This design was run with a modified .lib file in place of the original IHP SG13G2 PDK's. Gate delays, capacitances and power were changed (see the excerpt below), so these are not the results of the original IHP SG13G2. The PDK's .lef, .gds and wire RC files are unchanged.

### src/rtl/hazard_pkg.sv
// Shared types and default latencies for the ID-stage hazard scoreboard.
// Branch decisions arrive from EX as branch_ctrl_e.
package hazard_pkg;

  typedef enum logic [1:0] {
    PC4    = 2'b00,
    PCIMM  = 2'b01,
    IMMRS1 = 2'b10
  } branch_ctrl_e;

  localparam int DEF_NUM_REGS   = 32;
  localparam int DEF_ADDR_W     = 5;
  localparam int DEF_LOAD_LAT   = 1;
  localparam int DEF_MULDIV_LAT = 4;
  localparam int DEF_CNT_W      = 3;

endpackage

### src/rtl/hazard_scoreboard_if.sv
// ID-stage operand/destination info in, pipeline hold/flush controls out.
// master = pipeline side, slave = hazard scoreboard.
interface hazard_scoreboard_if
  import hazard_pkg::*;
#(
  parameter int ADDR_W = DEF_ADDR_W
);

  branch_ctrl_e      BranchCtrl;
  logic              id_valid;
  logic [ADDR_W-1:0] rs1_addr;
  logic [ADDR_W-1:0] rs2_addr;
  logic              rs1_used;
  logic              rs2_used;
  logic [ADDR_W-1:0] id_rd_addr;
  logic              id_reg_write;
  logic              id_mem_read;
  logic              id_multicycle;
  logic              InstrFlush;
  logic              CtrlSignalFlush;
  logic              IFID_RegWrite;
  logic              PCWrite;
  logic              mdu_busy;
  logic [31:0]       stall_cycles;

  modport master (
    output BranchCtrl, id_valid,
    output rs1_addr, rs2_addr,
    output rs1_used, rs2_used,
    output id_rd_addr, id_reg_write,
    output id_mem_read, id_multicycle,
    input  InstrFlush, CtrlSignalFlush,
    input  IFID_RegWrite, PCWrite,
    input  mdu_busy, stall_cycles
  );

  modport slave (
    input  BranchCtrl, id_valid,
    input  rs1_addr, rs2_addr,
    input  rs1_used, rs2_used,
    input  id_rd_addr, id_reg_write,
    input  id_mem_read, id_multicycle,
    output InstrFlush, CtrlSignalFlush,
    output IFID_RegWrite, PCWrite,
    output mdu_busy, stall_cycles
  );

endinterface

### src/rtl/hazard_pend_timer.sv
// Countdown timer: load wins over decrement, holds at zero.
// Used per register and for the MUL/DIV busy window.
module hazard_pend_timer #(
  parameter int W = 3
) (
  input  logic         clk,
  input  logic         rst,
  input  logic         load,
  input  logic [W-1:0] load_val,
  output logic         zero
);

  logic [W-1:0] cnt;

  always_ff @(posedge clk) begin
    if (rst)
      cnt <= '0;
    else if (load)
      cnt <= load_val;
    else if (cnt != '0)
      cnt <= cnt - W'(1);
  end

  assign zero = (cnt == '0);

endmodule

### src/rtl/hazard_scoreboard.sv
// Pending-write scoreboard: stalls ID consumers for the exact
// producer latency, stalls on a busy MUL/DIV, flushes on EX branches.
module hazard_scoreboard
  import hazard_pkg::*;
#(
  parameter int NUM_REGS   = DEF_NUM_REGS,
  parameter int ADDR_W     = DEF_ADDR_W,
  parameter int LOAD_LAT   = DEF_LOAD_LAT,
  parameter int MULDIV_LAT = DEF_MULDIV_LAT,
  parameter int CNT_W      = DEF_CNT_W
) (
  input logic clk,
  input logic rst,
  hazard_scoreboard_if.slave bus
);

  logic [NUM_REGS-1:0] pend_nz;
  logic [NUM_REGS-1:1] pend_z;
  logic [CNT_W-1:0]    ld_val;
  logic                mdu_z;
  logic                br_taken;
  logic                raw;
  logic                strc;
  logic                stall;
  logic                issue;
  logic [31:0]         stall_cnt;

  assign br_taken = (bus.BranchCtrl != PC4);

  assign raw = bus.id_valid &
    ((bus.rs1_used & pend_nz[bus.rs1_addr]) |
     (bus.rs2_used & pend_nz[bus.rs2_addr]));

  assign strc  = bus.id_valid & bus.id_multicycle & ~mdu_z;
  assign stall = raw | strc;
  assign issue = bus.id_valid & ~stall & ~br_taken;

  // Non-load, non-MDU writers load 0: forwarding covers them.
  always_comb begin
    ld_val = '0;
    if (bus.id_multicycle)
      ld_val = CNT_W'(MULDIV_LAT);
    else if (bus.id_mem_read)
      ld_val = CNT_W'(LOAD_LAT);
  end

  assign pend_nz[0] = 1'b0;

  for (genvar r = 1; r < NUM_REGS; r++) begin : g_pend
    hazard_pend_timer #(.W(CNT_W)) u_pend (
      .clk      (clk),
      .rst      (rst),
      .load     (issue & bus.id_reg_write &
                 (bus.id_rd_addr == ADDR_W'(r))),
      .load_val (ld_val),
      .zero     (pend_z[r])
    );
    assign pend_nz[r] = ~pend_z[r];
  end

  hazard_pend_timer #(.W(CNT_W)) u_mdu (
    .clk      (clk),
    .rst      (rst),
    .load     (issue & bus.id_multicycle),
    .load_val (CNT_W'(MULDIV_LAT)),
    .zero     (mdu_z)
  );

  always_ff @(posedge clk) begin
    if (rst)
      stall_cnt <= '0;
    else if (stall & ~br_taken & (stall_cnt != '1))
      stall_cnt <= stall_cnt + 32'd1;
  end

  assign bus.stall_cycles = stall_cnt;
  assign bus.mdu_busy     = ~rst & ~mdu_z;

  always_comb begin
    bus.InstrFlush      = 1'b0;
    bus.CtrlSignalFlush = 1'b0;
    bus.IFID_RegWrite   = 1'b1;
    bus.PCWrite         = 1'b1;
    unique case (1'b1)
      rst: ;
      (~rst & br_taken): begin
        bus.InstrFlush      = 1'b1;
        bus.CtrlSignalFlush = 1'b1;
      end
      (~rst & ~br_taken & stall): begin
        bus.CtrlSignalFlush = 1'b1;
        bus.IFID_RegWrite   = 1'b0;
        bus.PCWrite         = 1'b0;
      end
      default: ;
    endcase
  end

endmodule

### src/flat_wrapper.sv
// flat-port wrapper written by rule: the top's interface ports become plain ports
module hazard_scoreboard_flat import hazard_pkg::*;
#(
  parameter int NUM_REGS   = DEF_NUM_REGS,
  parameter int ADDR_W     = DEF_ADDR_W,
  parameter int LOAD_LAT   = DEF_LOAD_LAT,
  parameter int MULDIV_LAT = DEF_MULDIV_LAT,
  parameter int CNT_W      = DEF_CNT_W
)
  (clk, rst, bus_BranchCtrl, bus_id_valid, bus_rs1_addr, bus_rs2_addr, bus_rs1_used, bus_rs2_used, bus_id_rd_addr, bus_id_reg_write, bus_id_mem_read, bus_id_multicycle, bus_InstrFlush, bus_CtrlSignalFlush, bus_IFID_RegWrite, bus_PCWrite, bus_mdu_busy, bus_stall_cycles);
  hazard_scoreboard_if #(.ADDR_W(ADDR_W)) bus_i ();
  input logic clk;
  input logic rst;
  input wire logic [$bits(bus_i.BranchCtrl)-1:0] bus_BranchCtrl;
  input wire logic [$bits(bus_i.id_valid)-1:0] bus_id_valid;
  input wire logic [$bits(bus_i.rs1_addr)-1:0] bus_rs1_addr;
  input wire logic [$bits(bus_i.rs2_addr)-1:0] bus_rs2_addr;
  input wire logic [$bits(bus_i.rs1_used)-1:0] bus_rs1_used;
  input wire logic [$bits(bus_i.rs2_used)-1:0] bus_rs2_used;
  input wire logic [$bits(bus_i.id_rd_addr)-1:0] bus_id_rd_addr;
  input wire logic [$bits(bus_i.id_reg_write)-1:0] bus_id_reg_write;
  input wire logic [$bits(bus_i.id_mem_read)-1:0] bus_id_mem_read;
  input wire logic [$bits(bus_i.id_multicycle)-1:0] bus_id_multicycle;
  output wire logic [$bits(bus_i.InstrFlush)-1:0] bus_InstrFlush;
  output wire logic [$bits(bus_i.CtrlSignalFlush)-1:0] bus_CtrlSignalFlush;
  output wire logic [$bits(bus_i.IFID_RegWrite)-1:0] bus_IFID_RegWrite;
  output wire logic [$bits(bus_i.PCWrite)-1:0] bus_PCWrite;
  output wire logic [$bits(bus_i.mdu_busy)-1:0] bus_mdu_busy;
  output wire logic [$bits(bus_i.stall_cycles)-1:0] bus_stall_cycles;
  assign bus_i.BranchCtrl = bus_BranchCtrl;
  assign bus_i.id_valid = bus_id_valid;
  assign bus_i.rs1_addr = bus_rs1_addr;
  assign bus_i.rs2_addr = bus_rs2_addr;
  assign bus_i.rs1_used = bus_rs1_used;
  assign bus_i.rs2_used = bus_rs2_used;
  assign bus_i.id_rd_addr = bus_id_rd_addr;
  assign bus_i.id_reg_write = bus_id_reg_write;
  assign bus_i.id_mem_read = bus_id_mem_read;
  assign bus_i.id_multicycle = bus_id_multicycle;
  assign bus_InstrFlush = bus_i.InstrFlush;
  assign bus_CtrlSignalFlush = bus_i.CtrlSignalFlush;
  assign bus_IFID_RegWrite = bus_i.IFID_RegWrite;
  assign bus_PCWrite = bus_i.PCWrite;
  assign bus_mdu_busy = bus_i.mdu_busy;
  assign bus_stall_cycles = bus_i.stall_cycles;
  hazard_scoreboard #(.NUM_REGS(NUM_REGS), .ADDR_W(ADDR_W), .LOAD_LAT(LOAD_LAT), .MULDIV_LAT(MULDIV_LAT), .CNT_W(CNT_W)) u_core (.clk(clk), .rst(rst), .bus(bus_i));
endmodule
### config.mk
export PLATFORM = ihp-sg13g2
export DESIGN_NAME = hazard_scoreboard_flat
export DESIGN_NICKNAME = d
export VERILOG_FILES = /design/src/rtl/hazard_pkg.sv /design/src/rtl/hazard_scoreboard_if.sv /design/src/rtl/hazard_pend_timer.sv /design/src/rtl/hazard_scoreboard.sv /design/src/flat_wrapper.sv
export SDC_FILE = /design/constraint.sdc
export NUM_CORES = 1
export LEC_CHECK = 0
export BUFFER_PORTS_ARGS = -buffer_cell sg13g2_buf_4
export CORE_UTILIZATION = 51
export CTS_CLUSTER_DIAMETER = 30
export CTS_CLUSTER_SIZE = 4
export DETAILED_ROUTE_END_ITERATION = 16
export HOLD_SLACK_MARGIN = 0.1
export LIB_FILES = /design/modified/sg13g2_stdcell_typ_1p20V_25C.lib
export PLACE_DENSITY_LB_ADDON = 0.25
export SETUP_SLACK_MARGIN = 0.02
export SLEW_MARGIN = 20
export SYNTH_ARGS = -nofsm -noshare
export SYNTH_HDL_FRONTEND = slang
export SYNTH_SLANG_ARGS = --single-unit
### constraint.sdc
create_clock -name clk -period 2.3 [get_ports clk]
set_input_delay 0.46 -clock clk [delete_from_list [all_inputs] [get_ports clk]]
set_output_delay 0.46 -clock clk [all_outputs]
set_load 0.01 [all_outputs]
### ihp-sg13g2_excerpts/config.mk
# Excerpt of ihp-sg13g2/config.mk
# The design's config.mk overrides what is set with ?=.
export DONT_USE_CELLS += \
sg13g2_lgcp_1 \
sg13g2_sighold \
sg13g2_slgcp_1 \
sg13g2_dfrbp_2
export MIN_ROUTING_LAYER    ?= Metal2
export MAX_ROUTING_LAYER    ?= Metal5
### ihp-sg13g2_excerpts/tech.lef
# Excerpt of ihp-sg13g2/lef/sg13g2_tech.lef
LAYER Metal2
  TYPE ROUTING ;
  DIRECTION VERTICAL ;
  PITCH 0.48 ;
  WIDTH 0.20 ;
END Metal2
LAYER Metal3
  TYPE ROUTING ;
  DIRECTION HORIZONTAL ;
  PITCH 0.42 ;
  WIDTH 0.20 ;
END Metal3
LAYER Metal4
  TYPE ROUTING ;
  DIRECTION VERTICAL ;
  PITCH 0.48 ;
  WIDTH 0.20 ;
END Metal4
LAYER Metal5
  TYPE ROUTING ;
  DIRECTION HORIZONTAL ;
  PITCH 0.42 ;
  WIDTH 0.20 ;
END Metal5
# Excerpt of ihp-sg13g2/lef/sg13g2_stdcell.lef
SITE CoreSite
  CLASS CORE ;
  SIZE 0.48 BY 3.78 ;
END CoreSite
### ihp-sg13g2_excerpts/setRC.tcl
# Excerpt of ihp-sg13g2/setRC.tcl
# kohm/um and pF/um, for estimates until the routed wires are extracted.
set_layer_rc -layer Metal2 -resistance 2.53519E-03 -capacitance 1.69121E-04
set_layer_rc -layer Metal3 -resistance 1.54329E-03 -capacitance 1.82832E-04
set_layer_rc -layer Metal4 -resistance 6.31424E-04 -capacitance 1.66454E-04
set_layer_rc -layer Metal5 -resistance 6.84051E-04 -capacitance 8.57431E-05
set_wire_rc -signal -resistance 2.07259E-03 -capacitance 1.73072E-04
set_wire_rc -clock -resistance 2.48603E-03 -capacitance 1.44812E-04
### ihp-sg13g2_excerpts/modified/cells.lib
/* modified .lib: these are not the original PDK's values */
/* An excerpt, not the whole library; the values are the modified ones that the flow read. Cells:
   for some kinds of gate, the type with the most instances after synthesis of run 1. It also covers
   part of the worst setup path after layout of run 1. Delay tables are given for some arcs of that
   path, cut to the rows and columns near its slews and loads. Of an arc's conditions, only those
   that set its delay on the path are kept. Further tables are examples, with their first few index
   points only. Everything else is left out. */
/* /design/modified/sg13g2_stdcell_typ_1p20V_25C.lib (modified) */
library (sg13g2_stdcell_typ_1p20V_25C) {
  delay_model : table_lookup;
  capacitive_load_unit (1,pf);
  leakage_power_unit : "1pW";
  time_unit : "1ns";
  voltage_unit : "1V";
  nom_voltage : 1.2;
  power_lut_template (POWER_7x7ds1) {
    variable_1 : input_transition_time;
    variable_2 : total_output_net_capacitance;
  }
  lu_table_template (TIMING_DELAY_7x7ds1) {
    variable_1 : input_net_transition;
    variable_2 : total_output_net_capacitance;
  }
  power_lut_template (passive_POWER_7x1ds1) {
    variable_1 : input_transition_time;
  }
  cell (sg13g2_a21oi_1) {
    area : 9.072;
    cell_leakage_power : 180.874;
    pin (Y) {
      direction : "output";
      function : "!((A1*A2)+B1)";
    }
    pin (A1) {
      direction : "input";
      capacitance : 0.00352629;
    }
    pin (A2) {
      direction : "input";
      capacitance : 0.0035679;
    }
    pin (B1) {
      direction : "input";
      capacitance : 0.0033676;
    }
  }
  cell (sg13g2_a22oi_1) {
    area : 10.8486;
    pin (Y) {
      direction : "output";
      function : "!((A1*A2)+(B1*B2))";
      timing () {
        related_pin : "B1";
        timing_sense : negative_unate;
        timing_type : combinational;
        when : "(A1 * !A2)";
        cell_rise (TIMING_DELAY_7x7ds1) {
          index_1 ("0.0186, 0.0966");
          index_2 ("0.001, 0.0234, 0.039");
          values ( \
            "0.0570122, 0.189285, 0.279486", \
            "0.0875936, 0.225227, 0.315707" \
          );
        }
      }
    }
    pin (A1) {
      direction : "input";
      capacitance : 0.00363122;
    }
    pin (A2) {
      direction : "input";
      capacitance : 0.00362196;
    }
    pin (B1) {
      direction : "input";
      capacitance : 0.00355431;
    }
    pin (B2) {
      direction : "input";
      capacitance : 0.00352801;
    }
  }
  cell (sg13g2_and2_1) {
    area : 9.072;
    cell_leakage_power : 324.76;
    pin (X) {
      direction : "output";
      function : "(A*B)";
      timing () {
        related_pin : "A";
        timing_sense : positive_unate;
        timing_type : combinational;
        cell_rise (TIMING_DELAY_7x7ds1) {
          index_1 ("0.0186, 0.0966, 0.174");
          index_2 ("0.001, 0.0234, 0.039");
          values ( \
            "0.0510491, 0.104013, 0.137664", \
            "0.0758351, 0.129549, 0.163141", \
            "0.0921005, 0.14645, 0.180217" \
          );
        }
      }
    }
    pin (A) {
      direction : "input";
      capacitance : 0.00205947;
    }
    pin (B) {
      direction : "input";
      capacitance : 0.00205426;
    }
  }
  cell (sg13g2_buf_1) {
    area : 7.2576;
    cell_leakage_power : 146.722;
    pin (X) {
      direction : "output";
      function : "A";
    }
    pin (A) {
      direction : "input";
      capacitance : 0.00192388;
    }
  }
  cell (sg13g2_buf_4) {
    area : 14.5152;
    pin (X) {
      direction : "output";
      function : "A";
      timing () {
        related_pin : "A";
        timing_sense : positive_unate;
        timing_type : combinational;
        cell_rise (TIMING_DELAY_7x7ds1) {
          index_1 ("0.0186, 0.0966");
          index_2 ("0.001, 0.0936, 0.156");
          values ( \
            "0.0715713, 0.147937, 0.192399", \
            "0.113688, 0.191248, 0.235478" \
          );
        }
      }
    }
    pin (A) {
      direction : "input";
      capacitance : 0.00314683;
    }
  }
  cell (sg13g2_dfrbpq_1) {
    area : 48.9888;
    cell_leakage_power : 827.036;
    pin (Q) {
      direction : "output";
      function : "IQ";
      timing () {
        related_pin : "CLK";
        timing_sense : non_unate;
        timing_type : rising_edge;
        cell_rise (TIMING_DELAY_7x7ds1) {
          index_1 ("0.0186, 0.0966");
          index_2 ("0.001, 0.0234");
          values ( \
            "0.101603, 0.144011", \
            "0.126024, 0.168806" \
          );
        }
      }
    }
    pin (CLK) {
      direction : "input";
      capacitance : 0.00229883;
      internal_power () {
        rise_power (passive_POWER_7x1ds1) {
          index_1 ("0.0186, 0.0966");
          values ( \
            "0.0140294, 0.0135388" \
          );
        }
      }
    }
    pin (D) {
      direction : "input";
      capacitance : 0.00117828;
    }
    pin (RESET_B) {
      direction : "input";
      capacitance : 0.00422193;
    }
    ff (IQ,IQN) {
      clear : "RESET_B'";
      clocked_on : "CLK";
      next_state : "D";
    }
  }
  cell (sg13g2_inv_1) {
    area : 5.4432;
    cell_leakage_power : 144.907;
    pin (Y) {
      direction : "output";
      function : "!(A)";
      timing () {
        related_pin : "A";
        timing_sense : negative_unate;
        timing_type : combinational;
        cell_rise (TIMING_DELAY_7x7ds1) {
          index_1 ("0.0186, 0.0966, 0.174");
          index_2 ("0.001, 0.0234, 0.039");
          values ( \
            "0.0201534, 0.083199, 0.125574", \
            "0.0390367, 0.124831, 0.168895", \
            "0.0484701, 0.157809, 0.207012" \
          );
        }
      }
    }
    pin (A) {
      direction : "input";
      capacitance : 0.00232263;
    }
  }
  cell (sg13g2_mux2_1) {
    area : 18.144;
    cell_leakage_power : 465.581;
    pin (X) {
      direction : "output";
      function : "(!S*A0)+(S*A1)";
      timing () {
        related_pin : "A0";
        timing_sense : positive_unate;
        timing_type : combinational;
        cell_rise (TIMING_DELAY_7x7ds1) {
          index_1 ("0.0186, 0.0966, 0.174");
          index_2 ("0.001, 0.0234");
          values ( \
            "0.0692086, 0.131073", \
            "0.100319, 0.162475", \
            "0.121489, 0.184428" \
          );
        }
      }
      internal_power () {
        related_pin : "S";
        rise_power (POWER_7x7ds1) {
          index_1 ("0.0186, 0.0966");
          index_2 ("0.001, 0.0234, 0.039");
          values ( \
            "0.00816909, 0.00851163, 0.00853638", \
            "0.00808689, 0.00841206, 0.00846462" \
          );
        }
      }
    }
    pin (A0) {
      direction : "input";
      capacitance : 0.00225225;
    }
    pin (A1) {
      direction : "input";
      capacitance : 0.00233653;
    }
    pin (S) {
      direction : "input";
      capacitance : 0.00409075;
    }
  }
  cell (sg13g2_nand2_1) {
    area : 7.2576;
    cell_leakage_power : 195.802;
    pin (Y) {
      direction : "output";
      function : "!(A*B)";
    }
    pin (A) {
      direction : "input";
      capacitance : 0.00314566;
    }
    pin (B) {
      direction : "input";
      capacitance : 0.00324615;
    }
  }
  cell (sg13g2_nand3b_1) {
    area : 12.7008;
    pin (Y) {
      direction : "output";
      function : "!(!A_N*B*C)";
      timing () {
        related_pin : "C";
        timing_sense : negative_unate;
        timing_type : combinational;
        cell_rise (TIMING_DELAY_7x7ds1) {
          index_1 ("0.0966, 0.174");
          index_2 ("0.001, 0.0234");
          values ( \
            "0.0720672, 0.162223", \
            "0.0926236, 0.203552" \
          );
        }
      }
    }
    pin (A_N) {
      direction : "input";
      capacitance : 0.00242259;
    }
    pin (B) {
      direction : "input";
      capacitance : 0.00324067;
    }
    pin (C) {
      direction : "input";
      capacitance : 0.00325893;
    }
  }
  cell (sg13g2_nor2_1) {
    area : 7.2576;
    cell_leakage_power : 215.601;
    pin (Y) {
      direction : "output";
      function : "!(A+B)";
      timing () {
        related_pin : "B";
        timing_sense : negative_unate;
        timing_type : combinational;
        cell_fall (TIMING_DELAY_7x7ds1) {
          index_1 ("0.0186, 0.0966");
          index_2 ("0.001, 0.0234");
          values ( \
            "0.0208418, 0.0700536", \
            "0.0410367, 0.113792" \
          );
        }
      }
      internal_power () {
        related_pin : "B";
        rise_power (POWER_7x7ds1) {
          index_1 ("0.0186, 0.0966");
          index_2 ("0.001, 0.0234");
          values ( \
            "0.00193233, 0.00229375", \
            "0.00186016, 0.00207464" \
          );
        }
      }
    }
    pin (A) {
      direction : "input";
      capacitance : 0.00234132;
    }
    pin (B) {
      direction : "input";
      capacitance : 0.00224768;
    }
  }
  cell (sg13g2_o21ai_1) {
    area : 9.072;
    cell_leakage_power : 295.071;
    pin (Y) {
      direction : "output";
      function : "!((A1+A2)*B1)";
      timing () {
        related_pin : "B1";
        timing_sense : negative_unate;
        timing_type : combinational;
        when : "(!A1 * A2)";
        cell_rise (TIMING_DELAY_7x7ds1) {
          index_1 ("0.0966, 0.174, 0.3294");
          index_2 ("0.001, 0.0234");
          values ( \
            "0.0459926, 0.135476", \
            "0.0575113, 0.168774", \
            "0.0738365, 0.22225" \
          );
        }
      }
    }
    pin (A1) {
      direction : "input";
      capacitance : 0.00259609;
    }
    pin (A2) {
      direction : "input";
      capacitance : 0.00257226;
    }
    pin (B1) {
      direction : "input";
      capacitance : 0.00247142;
    }
  }
  cell (sg13g2_or2_1) {
    area : 9.072;
    cell_leakage_power : 259.663;
    pin (X) {
      direction : "output";
      function : "(A+B)";
      timing () {
        related_pin : "A";
        timing_sense : positive_unate;
        timing_type : combinational;
        cell_rise (TIMING_DELAY_7x7ds1) {
          index_1 ("0.0186, 0.0966");
          index_2 ("0.001, 0.0234, 0.039");
          values ( \
            "0.0400204, 0.0868621, 0.1177", \
            "0.0664066, 0.11362, 0.144495" \
          );
        }
      }
    }
    pin (A) {
      direction : "input";
      capacitance : 0.001975;
    }
    pin (B) {
      direction : "input";
      capacitance : 0.0018377;
    }
  }
  cell (sg13g2_tiehi) {
    area : 7.2576;
    cell_leakage_power : 101.616;
    pin (L_HI) {
      direction : "output";
      function : "1";
    }
  }
  cell (sg13g2_xor2_1) {
    area : 14.5152;
    cell_leakage_power : 292.011;
    pin (X) {
      direction : "output";
      function : "(A^B)";
      timing () {
        related_pin : "A";
        timing_sense : non_unate;
        timing_type : combinational;
        cell_rise (TIMING_DELAY_7x7ds1) {
          index_1 ("0.0186, 0.0966, 0.174");
          index_2 ("0.001, 0.0234, 0.039");
          values ( \
            "0.0369975, 0.12012, 0.177051", \
            "0.0550239, 0.140973, 0.198089", \
            "0.0660555, 0.158527, 0.216121" \
          );
        }
      }
    }
    pin (A) {
      direction : "input";
      capacitance : 0.00499838;
    }
    pin (B) {
      direction : "input";
      capacitance : 0.00446798;
    }
  }
}
# results with the modified .lib
; Word level (Yosys, flattened, before mapping)
; Index checks and enable logic that the tools add are counted.
[classes]
n_bitwise = 83
mux = 78
n_eq_ne = 32
reduce_logical = 98
n_addsub = 33
order_cmp = 2
[ops]
columns = op, count
row1 = 2-to-1 mux 3 bit, 65
row2 = zero test 3 bit, 32
row3 = nonzero test 3 bit, 32
row4 = subtractor 3 x 1 -> 3 bit (second input constant), 32
row5 = == test 5 bit (second input constant), 16
row6 = nonzero test 2 bit, 33
row7 = bitwise AND 1 bit, 46
row8 = == test 5 x 4 -> 1 bit (second input constant), 8
row9 = NOT 1 bit, 35
row10 = adder 32 x 1 -> 32 bit (second input constant), 1
row11 = != test 32 bit (second input constant), 1
row12 = == test 5 x 3 -> 1 bit (second input constant), 4
row13 = < comparator 5 x 6 -> 1 bit (second input constant), 2
row14 = 2-to-1 mux 1 bit, 11
row15 = binary-select mux 1 bit (select 5 bit), 2
row16 = == test 5 x 2 -> 1 bit (second input constant), 2
row17 = == test 5 x 1 -> 1 bit (second input constant), 1
row18 = OR 1 bit, 2
row19 = OR reduction 2 bit, 1
[word_totals]
output_inout_bits = 37
inputBits = 25
ff_bits = 128
wordCells = 360

; Logic depth before layout (Yosys ltp)
; Gate-level depths: netlist of run 1.
[logic_depth]
ltp_word = 14
depth_mapped = 13
depth_no_buf = 8

; Hierarchy
; Synthesis of run 1 repeated with hierarchy kept, for this count alone.
[hier_totals]
cells_unflattened = 926
area_unflattened_um2 = 14010.8
[by_module_without_submodules]
columns = mod, area_per_inst_um2, instances, cells_per_inst, seq_area_each_um2
row1 = hazard_pend_timer, 277.6, 32, 18, 147.0
row2 = hazard_scoreboard, 5127.5, 1, 350, 1567.6

; Least setup slack after synthesis of run 1
; No wires, ideal clock.
[synth_timing]
path_kind = input -> output
startpoint = input bus_rs2_addr[1]
endpoint = output bus_PCWrite
n_path_buf = 4
stages = 11
required_time_ns = 1.840
path_slack_ns = 0.180
arrival_ns = 1.660
path_cell_list = inv_1 > mux4_1 > a21oi_1 > a221oi_1 > or4_1 > buf_8 > buf_8 > buf_8 > nand2_1 > nand3b_1 > buf_1
[synth_between]
elab_chain_len = 10
[synth_rtl]
columns = element, line
row1 = "start, declared", flat_wrapper.sv:17  ; input wire logic [$bits(bus_i.rs2_addr)-1:0] bus_rs2_addr;
row2 = binary-select mux 1 bit (select 5 bit), hazard_scoreboard.sv:32  ; (bus.rs2_used & pend_nz[bus.rs2_addr]));
row3 = 2-to-1 mux 1 bit (not written as such), hazard_scoreboard.sv:32
row4 = bitwise AND 1 bit, hazard_scoreboard.sv:32
row5 = OR 1 bit, hazard_scoreboard.sv:31  ; ((bus.rs1_used & pend_nz[bus.rs1_addr]) |
row6 = bitwise AND 1 bit, hazard_scoreboard.sv:30  ; assign raw = bus.id_valid &
row7 = OR 1 bit, hazard_scoreboard.sv:35  ; assign stall = raw | strc;
row8 = bitwise AND 1 bit, hazard_scoreboard.sv:90  ; (~rst & ~br_taken & stall): begin
row9 = 2-to-1 mux 1 bit (3 in a row), --
row10 = "end, declared", flat_wrapper.sv:27  ; output wire logic [$bits(bus_i.PCWrite)-1:0] bus_PCWrite;
; Every way passes these cells. The select of a mux whose other input is x is not followed.

; Worst setup path in the final report of run 1
[layout_timing]
startpoint = input bus_rs1_addr[1]
endpoint = output bus_CtrlSignalFlush
[layout_between]
elab_chain_len = 10
[layout_rtl]
columns = element, line
row1 = "start, declared", flat_wrapper.sv:16  ; input wire logic [$bits(bus_i.rs1_addr)-1:0] bus_rs1_addr;
row2 = binary-select mux 1 bit (select 5 bit), hazard_scoreboard.sv:31
row3 = 2-to-1 mux 1 bit (not written as such), hazard_scoreboard.sv:31
row4 = bitwise AND 1 bit, hazard_scoreboard.sv:31
row5 = OR 1 bit, hazard_scoreboard.sv:31
row6 = bitwise AND 1 bit, hazard_scoreboard.sv:30
row7 = OR 1 bit, hazard_scoreboard.sv:35
row8 = bitwise AND 1 bit, hazard_scoreboard.sv:90
row9 = 2-to-1 mux 1 bit (3 in a row), hazard_scoreboard.sv:84  ; unique case (1'b1)
row10 = "end, declared", flat_wrapper.sv:25  ; output wire logic [$bits(bus_i.CtrlSignalFlush)-1:0] bus_CtrlSignalFlush;
; Every way passes these cells. The select of a mux whose other input is x is not followed.

; The excerpt's cells in the synthesized netlist of run 1
[synth_cell_usage]
columns = cell, count, area_um2
row1 = dfrbpq_1, 128, 6270.6
row2 = nor2_1, 110, 798.3
row3 = nand2_1, 61, 442.7
row4 = a21oi_1, 55, 499.0
row5 = mux2_1, 50, 907.2
row6 = o21ai_1, 47, 426.4
row7 = buf_1, 40, 290.3
row8 = inv_1, 36, 196.0
row9 = and2_1, 30, 272.2
row10 = or2_1, 28, 254.0
row11 = nand3b_1, 17, 215.9
row12 = a22oi_1, 12, 130.2
row13 = xor2_1, 8, 116.1
row14 = buf_4, 7, 101.6
row15 = tiehi, 1, 7.3
row16 = other types (24), 278, 3362.1
row17 = all cells, 908, 14289.8

; Worst setup path after layout of run 1, arc by arc
; Extracted parasitics: loads include the wires, and delays are computed at the effective capacitance, not at the whole load.
[layout_launch]
path_kind = input -> output
port_arrival_ns = 0.4600
[layout_arcs]
columns = cell, arc, edges, wire_delay_in_ns, input_slew_ns, load_cap_pF, cell_delay_ns
row1 = buf_4, A to X, rise to rise, 0.0000, 0.0001, 0.0416, 0.0945
row2 = buf_1, A to X, rise to rise, 0.0009, 0.0561, 0.0210, 0.1255
row3 = nor2_1, B to Y, rise to fall, 0.0002, 0.0938, 0.0089, 0.0655
row4 = a22oi_1, B1 to Y, fall to rise, 0.0001, 0.0448, 0.0058, 0.0957
row5 = nand4_1, D to Y, rise to fall, 0.0001, 0.0889, 0.0042, 0.1536
row6 = nand3b_1, C to Y, fall to rise, 0.0000, 0.1057, 0.0138, 0.1272
row7 = a21oi_2, A1 to Y, rise to fall, 0.0002, 0.1000, 0.0155, 0.1001
row8 = nand2_2, B to Y, fall to rise, 0.0003, 0.0956, 0.0220, 0.1009
row9 = nand3b_1, B to Y, rise to fall, 0.0007, 0.0788, 0.0136, 0.1807
row10 = o21ai_1, B1 to Y, fall to rise, 0.0002, 0.1590, 0.0050, 0.0744
row11 = buf_4, A to X, rise to rise, 0.0000, 0.0806, 0.0126, 0.1147
[layout_capture]
arrival_ns = 1.6956
required_time_ns = 1.8400
path_slack_ns = 0.1444

# results with the modified .lib
==> results of run 1 <==
==> per-layer routing <==
layer / vias to the layer above / GRT usage [%] / part of all wire, %
Metal1: 3633 / - / -
Metal2: 3045 / 22.1 / 53
Metal3: 116 / 14.2 / 44
Metal4: 4 / 0.0108 / 1.9
Metal5: - / 0.0761 / 0.31
==> flip-flops by register name, summed over array words and instances (netlist names) <==
register	count
u_core.bus.stall_cycles	32
u_core.g_pend.u_pend.cnt	93
u_core.u_mdu.cnt	3
==> worst max-delay path by stage <==
stage	start	endpoint	cells after the start
2_1_floorplan	bus_rs2_addr[1]	bus_PCWrite	11
3_3_place_gp	bus_rs2_addr[1]	bus_CtrlSignalFlush	10
3_5_place_dp	bus_rs2_addr[1]	u_core.bus.stall_cycles[5]$_SDFFE_PP0P_	12
4_1_cts	u_core.g_pend[5].u_pend.cnt[2]$_SDFFE_PP0P_	bus_CtrlSignalFlush	9
5_1_grt	bus_rs1_addr[1]	bus_CtrlSignalFlush	11
6_report	bus_rs1_addr[1]	bus_CtrlSignalFlush	11
==> cell type report <==
cell class	instances	share of cell area (%)
clock buffers	49	8.65
multi-input cells	667	40.4
repair buffers	138	8.34
tie cells	128	5.34
inverters	38	1.22
flip-flops and latches	128	36.1
==> worst max-delay path, cell delays in order <==
cell      delay [ns]
buf_4           0.09
buf_1           0.13
nor2_1          0.07
a22oi_1         0.10
nand4_1         0.15
nand3b_1        0.13
a21oi_2         0.10
nand2_2         0.10
nand3b_1        0.18
o21ai_1         0.07
buf_4           0.11
==> layout by cell type, fill, tap and decap left out, types with 16 or more instances in the layout <==
cell type and instances:
or2_1 28, a221oi_1 25, and2_1 30, nand4_1 29
nand2_1 60, buf_1 74, mux2_1 50, buf_4 61
buf_8 33, nand3_1 40, o21ai_1 47, dfrbpq_1 128
tiehi 128, inv_1 35, nor2_1 110, nor2b_1 30
buf_16 16, nor3_1 34, a21oi_1 55, nand3b_1 17
==> cells by family after synthesis <==
kind of cell | count (synthesis) | share of synthesized area [%]
AOI/OAI and AO/OA | 156 | 11.5
and+or+nand+nor | 447 | 28.7
buffers and inverters | 112 | 7.30
DFF | 128 | 43.9
other | 1 | 0.0508
muxes | 55 | 7.68
xor gates and xnor gates | 9 | 0.914
==> power by group <==
| part | internal [W] | switching [W] |
|---|---|---|
| Combinational | 0.000130 | 0.000231 |
| Sequential | 0.00389 | 0.0000195 |
| Clock | 0.00185 | 0.000738 |
| Total | 0.00587 | 0.000988 |
==> metrics by stage <==
step | utilization [%] | area [um2] | worst slack (ns)
global route | 64.0 | 17400 | 0.0196
finish | 64.0 | 17400 | 0.144
CTS | 63.8 | 17300 | 0.0568
detailed placement | 58.2 | 15800 | 0.0869
floorplan | - | 15200 | 0.180
global placement | 58.2 | 15800 | 0.133
==> repair_timing <==
action	4_1_cts	5_1_grt
hold buffers	0	0
setup buffers	0	5
setup endpoints to repair	3	3
resized for setup	3	6
pin swaps	0	5
==> key figures, run 1 <==
Drt
  • DR vias: 6798
  • Routed Antenna Nets: 0
  • Drt initial violations: 326
  • Metal2 wire length: 14.6 mm
  • Metal3 wire len: 12.1 mm
  • Wirelength per Cell: 23.7 um
  • DRC viols: 0
  • Metal4 wire length: 518 um
  • Vias/cell: 5.92
  • Pre-antenna DRT Iters: 4
  • Post-Route WL: 27.2 mm

Worst setup path
  • Reg2reg end: u_core.g_pend[23].u_pend.cnt[2]$_SDFFE_PP0P_
  • Crit. End Element: primary output
  • Peak fanout along the critical path: 8
  • Path type of the worst setup path: in -> out
  • Cells on worst reg2reg path: 13
  • FF-to-FF setup slack: 0.38 ns
  • Crit start category: input port
  • WP data required: 1.84 ns
  • Critical path data arrival time: 1.70 ns
  • Worst r2r src: u_core.g_pend[15].u_pend.cnt[1]$_SDFFE_PP0P_

Finish
  • Finished Layout Cells: 1148
  • Area of the multi-input gates: 0.00702 mm2
  • Antenna Cells: 0
  • Register area: 0.00627 mm2
  • Final #Nets: 1175
  • Fill cell count: 1408
  • Area grow syn2layout: 21.7%
  • Share of layout cells above drive strength 1: 12.3%

Synthesis
  • Post-synth top flop: dfrbpq_1
  • Most frequent cell after synthesis: dfrbpq_1
  • Most frequent cells after synthesis: dfrbpq_1, nor2_1, nand2_1
  • Yosys warns: 1
  • Post-synth top area cell: dfrbpq_1
  • Synth Register Bits: 128
  • Area contributors post-synth: dfrbpq_1, mux2_1, nor2_1
  • Cell variety after synth: 39
  • Gate Count Post-Synth: 908
  • Syn Area/Cell: 15.7 um2
  • Top-area cell type share of the netlist area: 43.9%
  • Seq/Total Area, Yosys: 43.9%
  • Mapped Area: 0.0143 mm2

CTS
  • CTS tree: done
  • H-tree levels: 5
  • CTS Root Buffer Type: buf_8
  • Later-pin clock latency in the skew report: 0.36 ns
  • Clock tree sinks: 128
  • Clk buf depth: 3
  • CTS buffer count: 49
  • Clk pin slew, worst setup/hold paths: 0.02 ns

Timing
  • Setup TNS: 0 ns
  • Worst hold slack: 0.198 ns
  • Max-fanout violation count: 1
  • Worst-margin pin slew: 0.353 ns
  • RSZ-0062 raised after global routing: no
  • Fmax: 464 MHz
  • # setup viols final: 0
  • Crit share post-route: 93.7%
  • Hold Vio Cnt, Final: 0
  • Final critical-path required period: 2.16 ns
  • Rel. slew slack: 85.9%
  • Final Max Slew Viols: 0
  • Layout Skew: 0.0200 ns

Placement
  • # placed instances: 1094
  • Hpwl dp: 20.8 mm
  • Final GP Congestion: 0.510
  • Port Buf Inserts: 61

Run status
  • Failing checks: max-fanout violations
  • Status: finished with violations

Floorplan
  • Core area: 0.0272 mm2
  • Die X: 202 um
  • Tapcells inserted: 0
  • IO Pins: 62
  • Starting Density: 52.6%
  • Die Ht: 202 um
  • Die area: 0.0410 mm2
  • Rows: 43

Power
  • P_leak: 1240 nW
  • Final Power: 0.00686 W
  • Max rail drop VDD: 12.4 mV
  • Pwr dens: 394 mW/mm2

GRT
  • Vias in the first global route: 6782
  • Overflow after GRT: 0
  • Initial antenna violation count: 0
  • GRT Total Usage: 8.87%
  • Largest net degree at the start of global routing: 17
  • First-pass GRT wire length: 43.0 mm

Hold path
  • Worst min path class: reg -> reg
  • Min-delay src: u_core.u_mdu.cnt[0]$_SDFFE_PP0P_
  • Hold endpoint: u_core.u_mdu.cnt[0]$_SDFFE_PP0P_
  • Worst hold stages: 1

Job
  • Max-cap violations: 0
Note: power is estimated with default switching activity, not from simulation.
==> inputs of run 2 (changes only) <==
GPL_TIMING_DRIVEN = 1   (was not set)
RECOVER_POWER = 100   (was not set)
# results with the modified .lib
==> key figures, run 2 (synthesis gave the netlist of run 1 again) <==
Run status
  • Status: finished with violations (unchanged)
  • Failing checks: max-fanout violations (unchanged)

Finish
  • Largest Register: u_core.g_pend.u_pend.cnt (unchanged)
  • Antenna Cells: 0 (unchanged)
  • Finished Layout Cells: 1148 (unchanged)
  • Max FFs per register: 93 (unchanged)
  • Area of the multi-input gates: 0.00701 mm2 (was 0.00702 mm2)
  • Design area: 0.0172 mm2 (was 0.0174 mm2)
  • Most frequent cells in the layout: dfrbpq_1, tiehi, nor2_1 (unchanged)
  • Final #Nets: 1175 (unchanged)
  • Fill cell count: 1427 (was 1408)
  • Share of layout cells above drive strength 1: 8.89% (was 12.3%)
  • Area grow syn2layout: 20.2% (was 21.7%)
  • Register area: 0.00627 mm2 (unchanged)

Drt
  • Pre-antenna DRT Iters: 4 (unchanged)
  • Vias/cell: 5.95 (was 5.92)
  • Routed Antenna Nets: 0 (unchanged)
  • Wirelength per Cell: 23.8 um (was 23.7 um)
  • Post-Route WL: 27.3 mm (was 27.2 mm)
  • Drt initial violations: 321 (was 326)
  • DR vias: 6828 (was 6798)
  • DRC viols: 0 (unchanged)

Floorplan
  • Core area: 0.0272 mm2 (unchanged)
  • Rows: 43 (unchanged)
  • Die area: 0.0410 mm2 (unchanged)
  • Die Ht: 202 um (unchanged)
  • Die X: 202 um (unchanged)
  • Tapcells inserted: 0 (unchanged)
  • Starting Density: 52.6% (unchanged)
  • IO Pins: 62 (unchanged)

Hold path
  • Worst min path class: reg -> reg (unchanged)

GRT
  • Initial antenna violation count: 0 (unchanged)
  • GRT Total Usage: 8.87% (unchanged)
  • Overflow after GRT: 0 (unchanged)
  • Largest net degree at the start of global routing: 17 (unchanged)
  • First-pass GRT wire length: 43.0 mm (unchanged)
  • Vias in the first global route: 6782 (unchanged)

Timing
  • RSZ-0062 raised after global routing: no (unchanged)
  • Hold Vio Cnt, Final: 0 (unchanged)
  • Final critical-path required period: 2.15 ns (was 2.16 ns)
  • Max-fanout violation count: 1 (unchanged)
  • Worst-margin pin slew: 0.353 ns (about the same)
  • Final Max Slew Viols: 0 (unchanged)
  • Rel. slew slack: 85.9% (about the same)
  • Crit share post-route: 93.6% (was 93.7%)
  • # setup viols final: 0 (unchanged)
  • Fmax: 464 MHz (about the same)
  • Worst hold slack: 0.198 ns (about the same)
  • Layout Skew: 0.0247 ns (was 0.0200 ns)
  • Setup TNS: 0 ns (unchanged)

Placement
  • # placed instances: 1094 (unchanged)
  • Final GP Congestion: 0.510 (unchanged)
  • Port Buf Inserts: 61 (unchanged)
  • Placed inst area: 0.0158 mm2 (unchanged)
  • Hpwl dp: 20.8 mm (unchanged)

Power
  • Internal power: 0.00587 W (about the same)
  • Net Sw Frac: 14.4% (about the same)
  • Net Switching: 0.000985 W (was 0.000988 W)
  • Clock Power Share: 37.7% (about the same)
  • Comb pwr share: 5.2% (was 5.3%)
  • Max rail drop VDD: 14.1 mV (was 12.4 mV)
  • P_leak: 1250 nW (was 1240 nW)
  • Reg power frac: 57.1% (was 57.0%)
  • Pwr dens: 399 mW/mm2 (was 394 mW/mm2)

CTS
  • Clk pin slew, worst setup/hold paths: 0.02 ns (about the same)
  • CTS tree: done (unchanged)
  • Clk buf depth: 3 (unchanged)
  • Later-pin clock latency in the skew report: 0.36 ns (about the same)
  • Cts hold-fix bufs: 0 (unchanged)
  • CTS Root Buffer Type: buf_8 (unchanged)
  • CTS buffer count: 49 (unchanged)
  • H-tree levels: 5 (unchanged)
  • Clock tree sinks: 128 (unchanged)

Worst setup path
  • Crit start category: input port (unchanged)
  • Critical path data arrival time: 1.69 ns (was 1.70 ns)
  • WP data required: 1.84 ns (about the same)
  • Path type of the worst setup path: in -> out (unchanged)
  • Peak fanout along the critical path: 8 (unchanged)
  • Crit. End Element: primary output (unchanged)

Job
  • Max-cap violations: 0 (unchanged)
run 2: critical path, stage by stage:
cell	delay, ns
buf_4	0.09
buf_1	0.12
nor2_1	0.06
a22oi_1	0.10
nand4_1	0.15
nand3b_1	0.13
a21oi_2	0.10
nand2_2	0.11
nand3b_1	0.18
o21ai_1	0.08
buf_4	0.12
run 2: timing repair:
item	4_1_cts	5_1_grt
setup buffers	0	5
pin swaps	0	5
gates resized for setup	3	6
endpoints found under the setup margin	3	3
run 2: area by class of cell:
class / count / share of cell area [%]
tie: 128 / 5.41
sequential: 128 / 36.5
multi-input combinational: 667 / 40.8
clock buffer: 49 / 8.76
timing repair buffer: 138 / 7.25
inverter: 38 / 1.24
run 2: worst paths after layout:
path / end / cells past startpoint / slack [ns] / startpoint
max: bus_CtrlSignalFlush / 11 / 0.15 / bus_rs1_addr[1]
min: u_core.u_mdu.cnt[0]$_SDFFE_PP0P_ / 1 / 0.20 / u_core.u_mdu.cnt[0]$_SDFFE_PP0P_
max reg2reg: u_core.bus.stall_cycles[5]$_SDFFE_PP0P_ / 12 / 0.33 / u_core.g_pend[15].u_pend.cnt[0]$_SDFFE_PP0P_
min reg2reg: u_core.u_mdu.cnt[0]$_SDFFE_PP0P_ / 1 / 0.20 / u_core.u_mdu.cnt[0]$_SDFFE_PP0P_
run 2: stage by stage:
stage / util, % / setup WS, ns / power, W
after floorplan: - / 0.180 / 0.00420
after global placement: 58.2 / 0.133 / 0.00428
after detailed placement: 58.2 / 0.0869 / 0.00428
after CTS: 63.8 / 0.0568 / 0.00687
after global routing: 63.2 / 0.0196 / 0.00703
final: 63.2 / 0.146 / 0.00685
run 2: layer usage:
| metal | global-route usage [%] | wire length, um | vias to the layer above |
|---|---|---|---|
| Metal3 | 14.2 | 12100 | 121 |
| Metal5 | 0.0761 | 84 | - |
| Metal4 | 0.0108 | 558 | 4 |
| Metal1 | - | - | 3632 |
| Metal2 | 22.1 | 14500 | 3071 |
run 2: power by group through the flow:
stage | registers (W) | logic (W) | clock network, W
final | 0.00391 | 0.000358 | 0.00258
after global routing | 0.00391 | 0.000397 | 0.00272
after CTS | 0.00391 | 0.000351 | 0.00261
after detailed placement | 0.00394 | 0.000347 | 0
after global placement | 0.00394 | 0.000344 | 0
after floorplan | 0.00393 | 0.000265 | 0
==> inputs of run 3 (changes only) <==
CAP_MARGIN = 20   (was not set)
CELL_PAD_IN_SITES_DETAIL_PLACEMENT = 1   (was not set)
CELL_PAD_IN_SITES_GLOBAL_PLACEMENT = 2   (was not set)
CORE_UTILIZATION = 41   (was 51)
# results with the modified .lib
==> key figures, run 3 (synthesis gave the netlist of run 1 again) <==
Drt
  • Wirelength per Cell: 26.5 um (was 23.8 um)
  • DR vias: 6818 (was 6828)
  • Drt initial violations: 357 (was 321)
  • Max Used Layer: Metal4 (was Metal5)
  • DRC viols: 0 (unchanged)
  • Metal2 wire length: 16.8 mm (was 14.5 mm)
  • Post-Route WL: 30.8 mm (was 27.3 mm)
  • Pre-antenna DRT Iters: 4 (unchanged)
  • Routed Antenna Nets: 0 (unchanged)
  • Metal4 wire length: 329 um (was 558 um)
  • Vias/cell: 5.88 (was 5.95)
  • Metal3 wire len: 13.6 mm (was 12.1 mm)

CTS
  • Clock tree sinks: 128 (unchanged)
  • Later-pin clock latency in the skew report: 0.35 ns (was 0.36 ns)
  • H-tree levels: 5 (unchanged)
  • Clk pin slew, worst setup/hold paths: 0.02 ns (about the same)
  • CTS Root Buffer Type: buf_8 (unchanged)
  • Clk buf depth: 3 (unchanged)
  • CTS buffer count: 49 (unchanged)
  • CTS tree: done (unchanged)

Floorplan
  • IO Pins: 62 (unchanged)
  • Starting Density: 41.4% (was 52.6%)
  • Die area: 0.0491 mm2 (was 0.0410 mm2)
  • Core area: 0.0345 mm2 (was 0.0272 mm2)
  • Tapcells inserted: 0 (unchanged)
  • Die X: 222 um (was 202 um)
  • Die Ht: 222 um (was 202 um)
  • Rows: 49 (was 43)

Timing
  • Hold Vio Cnt, Final: 0 (unchanged)
  • Final Max Slew Viols: 0 (unchanged)
  • Worst hold slack: 0.196 ns (was 0.198 ns)
  • Setup TNS: 0 ns (unchanged)
  • Layout Skew: 0.00577 ns (was 0.0247 ns)
  • Fmax: 454 MHz (was 464 MHz)
  • RSZ-0062 raised after global routing: yes (was no)
  • Rel. slew slack: 84.8% (was 85.9%)
  • # setup viols final: 0 (unchanged)
  • Worst-margin pin slew: 0.380 ns (was 0.353 ns)
  • Crit share post-route: 95.8% (was 93.6%)
  • Max-fanout violation count: 1 (unchanged)
  • Final critical-path required period: 2.20 ns (was 2.15 ns)

Worst setup path
  • Crit start category: input port (unchanged)
  • WP data required: 1.84 ns (about the same)
  • Peak fanout along the critical path: 8 (unchanged)
  • Worst Setup SP: bus_rs1_addr[0] (was bus_rs1_addr[1])
  • Cells on worst reg2reg path: 15 (was 12)
  • Worst r2r src: u_core.g_pend[4].u_pend.cnt[1]$_SDFFE_PP0P_ (was u_core.g_pend[15].u_pend.cnt[0]$_SDFFE_PP0P_)
  • Crit. End Element: primary output (unchanged)
  • Reg2reg end: u_core.bus.stall_cycles[8]$_SDFFE_PP0P_ (was u_core.bus.stall_cycles[5]$_SDFFE_PP0P_)
  • FF-to-FF setup slack: 0.27 ns (was 0.33 ns)
  • Critical path data arrival time: 1.74 ns (was 1.69 ns)
  • Path type of the worst setup path: in -> out (unchanged)
  • Worst setup endpoint: bus_PCWrite (was bus_CtrlSignalFlush)

Placement
  • Hpwl dp: 23.8 mm (was 20.8 mm)
  • Final GP Congestion: 0.515 (was 0.510)
  • Port Buf Inserts: 61 (unchanged)
  • # placed instances: 1106 (was 1094)
  • Placed inst area: 0.0159 mm2 (was 0.0158 mm2)

Finish
  • Area grow syn2layout: 21.4% (was 20.2%)
  • Max FFs per register: 93 (unchanged)
  • Fin util: 50.3% (was 63.2%)
  • Most frequent cells in the layout: tiehi, dfrbpq_1, nor2_1 (was dfrbpq_1, tiehi, nor2_1)
  • Share of layout cells above drive strength 1: 9.48% (was 8.89%)
  • Commonest non-fill, non-tap cell in the layout: tiehi
  • Largest Register: u_core.g_pend.u_pend.cnt (unchanged)
  • Final #Nets: 1187 (was 1175)
  • Design area: 0.0173 mm2 (was 0.0172 mm2)
  • Finished Layout Cells: 1160 (was 1148)
  • Antenna Cells: 0 (unchanged)

GRT
  • Overflow after GRT: 0 (unchanged)
  • Largest net degree at the start of global routing: 17 (unchanged)
  • First-pass GRT wire length: 48.2 mm (was 43.0 mm)
  • Initial antenna violation count: 0 (unchanged)
  • GRT Total Usage: 8.42% (was 8.87%)
  • Vias in the first global route: 7394 (was 6782)

Job
  • Max-cap violations: 0 (unchanged)

Power
  • Max rail drop VDD: 5.56 mV (was 14.1 mV)
  • Pwr dens: 396 mW/mm2 (was 399 mW/mm2)
  • P_leak: 1860 nW (was 1250 nW)

Hold path
  • Worst min path class: reg -> reg (unchanged)

Run status
  • Status: finished with violations (unchanged)
  • Failing checks: max-fanout violations (unchanged)
==> run 3: cell count changes in the layout (fill, tap and decap cells not counted), moves of 2 or more <==
cell	before	now
buf_1	103	107
buf_2	2	5
buf_4	26	24
buf_8	33	36
dfrbpq_1	128	126
dfrbpq_2	0	2
dlygate4sd2_1	7	11
==> run 3: where the power goes <==
part	switching, W	internal (W)	total, W
registers	0.0000186	0.00389	0.00391
clock network	0.000735	0.00185	0.00258
logic	0.000241	0.000131	0.000372
==> run 3: per-stage QoR <==
step | total power, W | setup WS, ns
after floorplan | 0.00420 | 0.180
after global placement | 0.00430 | 0.0818
after detailed placement | 0.00430 | -0.0214
after CTS | 0.00690 | 0.0220
after global routing | 0.00707 | -0.0251
final | 0.00686 | 0.0977
==> run 3: worst min path at each step <==
stage	cells after the start	startpoint	to	slack, ns
4_1_cts	1	u_core.u_mdu.cnt[0]$_SDFFE_PP0P_	u_core.u_mdu.cnt[0]$_SDFFE_PP0P_	0.20
6_report	1	u_core.u_mdu.cnt[0]$_SDFFE_PP0P_	u_core.u_mdu.cnt[0]$_SDFFE_PP0P_	0.20
2_1_floorplan	1	u_core.u_mdu.cnt[0]$_SDFFE_PP0P_	u_core.u_mdu.cnt[0]$_SDFFE_PP0P_	0.18
3_3_place_gp	1	u_core.u_mdu.cnt[0]$_SDFFE_PP0P_	u_core.u_mdu.cnt[0]$_SDFFE_PP0P_	0.19
5_1_grt	1	u_core.u_mdu.cnt[0]$_SDFFE_PP0P_	u_core.u_mdu.cnt[0]$_SDFFE_PP0P_	0.22
3_5_place_dp	1	u_core.u_mdu.cnt[0]$_SDFFE_PP0P_	u_core.u_mdu.cnt[0]$_SDFFE_PP0P_	0.19
==> run 3: per-layer routing <==
| layer | GRT usage, % | up-vias |
|---|---|---|
| Metal1 | - | 3666 |
| Metal2 | 20.5 | 3093 |
| Metal4 | 0.0627 | 0 |
| Metal5 | 0 | - |
| Metal3 | 13.8 | 59 |
==> run 3: cell type report <==
| cell class | count | area (um2) |
|---|---|---|
| tie | 128 | 929 |
| inverter | 38 | 210 |
| timing repair buffer | 150 | 1400 |
| multi-input combinational | 667 | 7020 |
| clock buffer | 49 | 1500 |
| fill | 2350 | 17200 |
| sequential | 128 | 6270 |
==> run 3: timing repair <==
item | 4_1_cts | 5_1_grt
pin swaps | 1 | 9
hold endpoints to repair | 0 | 0
endpoints found under the setup margin | 3 | 3
setup buffers | 0 | 5
gates cloned | 0 | 0
resized for setup | 5 | 11
hold buffers | 0 | 0
==> run 3: critical path, stage by stage <==
cell      delay [ns]
buf_4           0.08
inv_2           0.06
mux4_1          0.21
a221oi_1        0.13
nand3b_1        0.13
buf_2           0.11
a21oi_2         0.08
nand2_2         0.10
nand3b_1        0.17
buf_2           0.14
buf_8           0.08
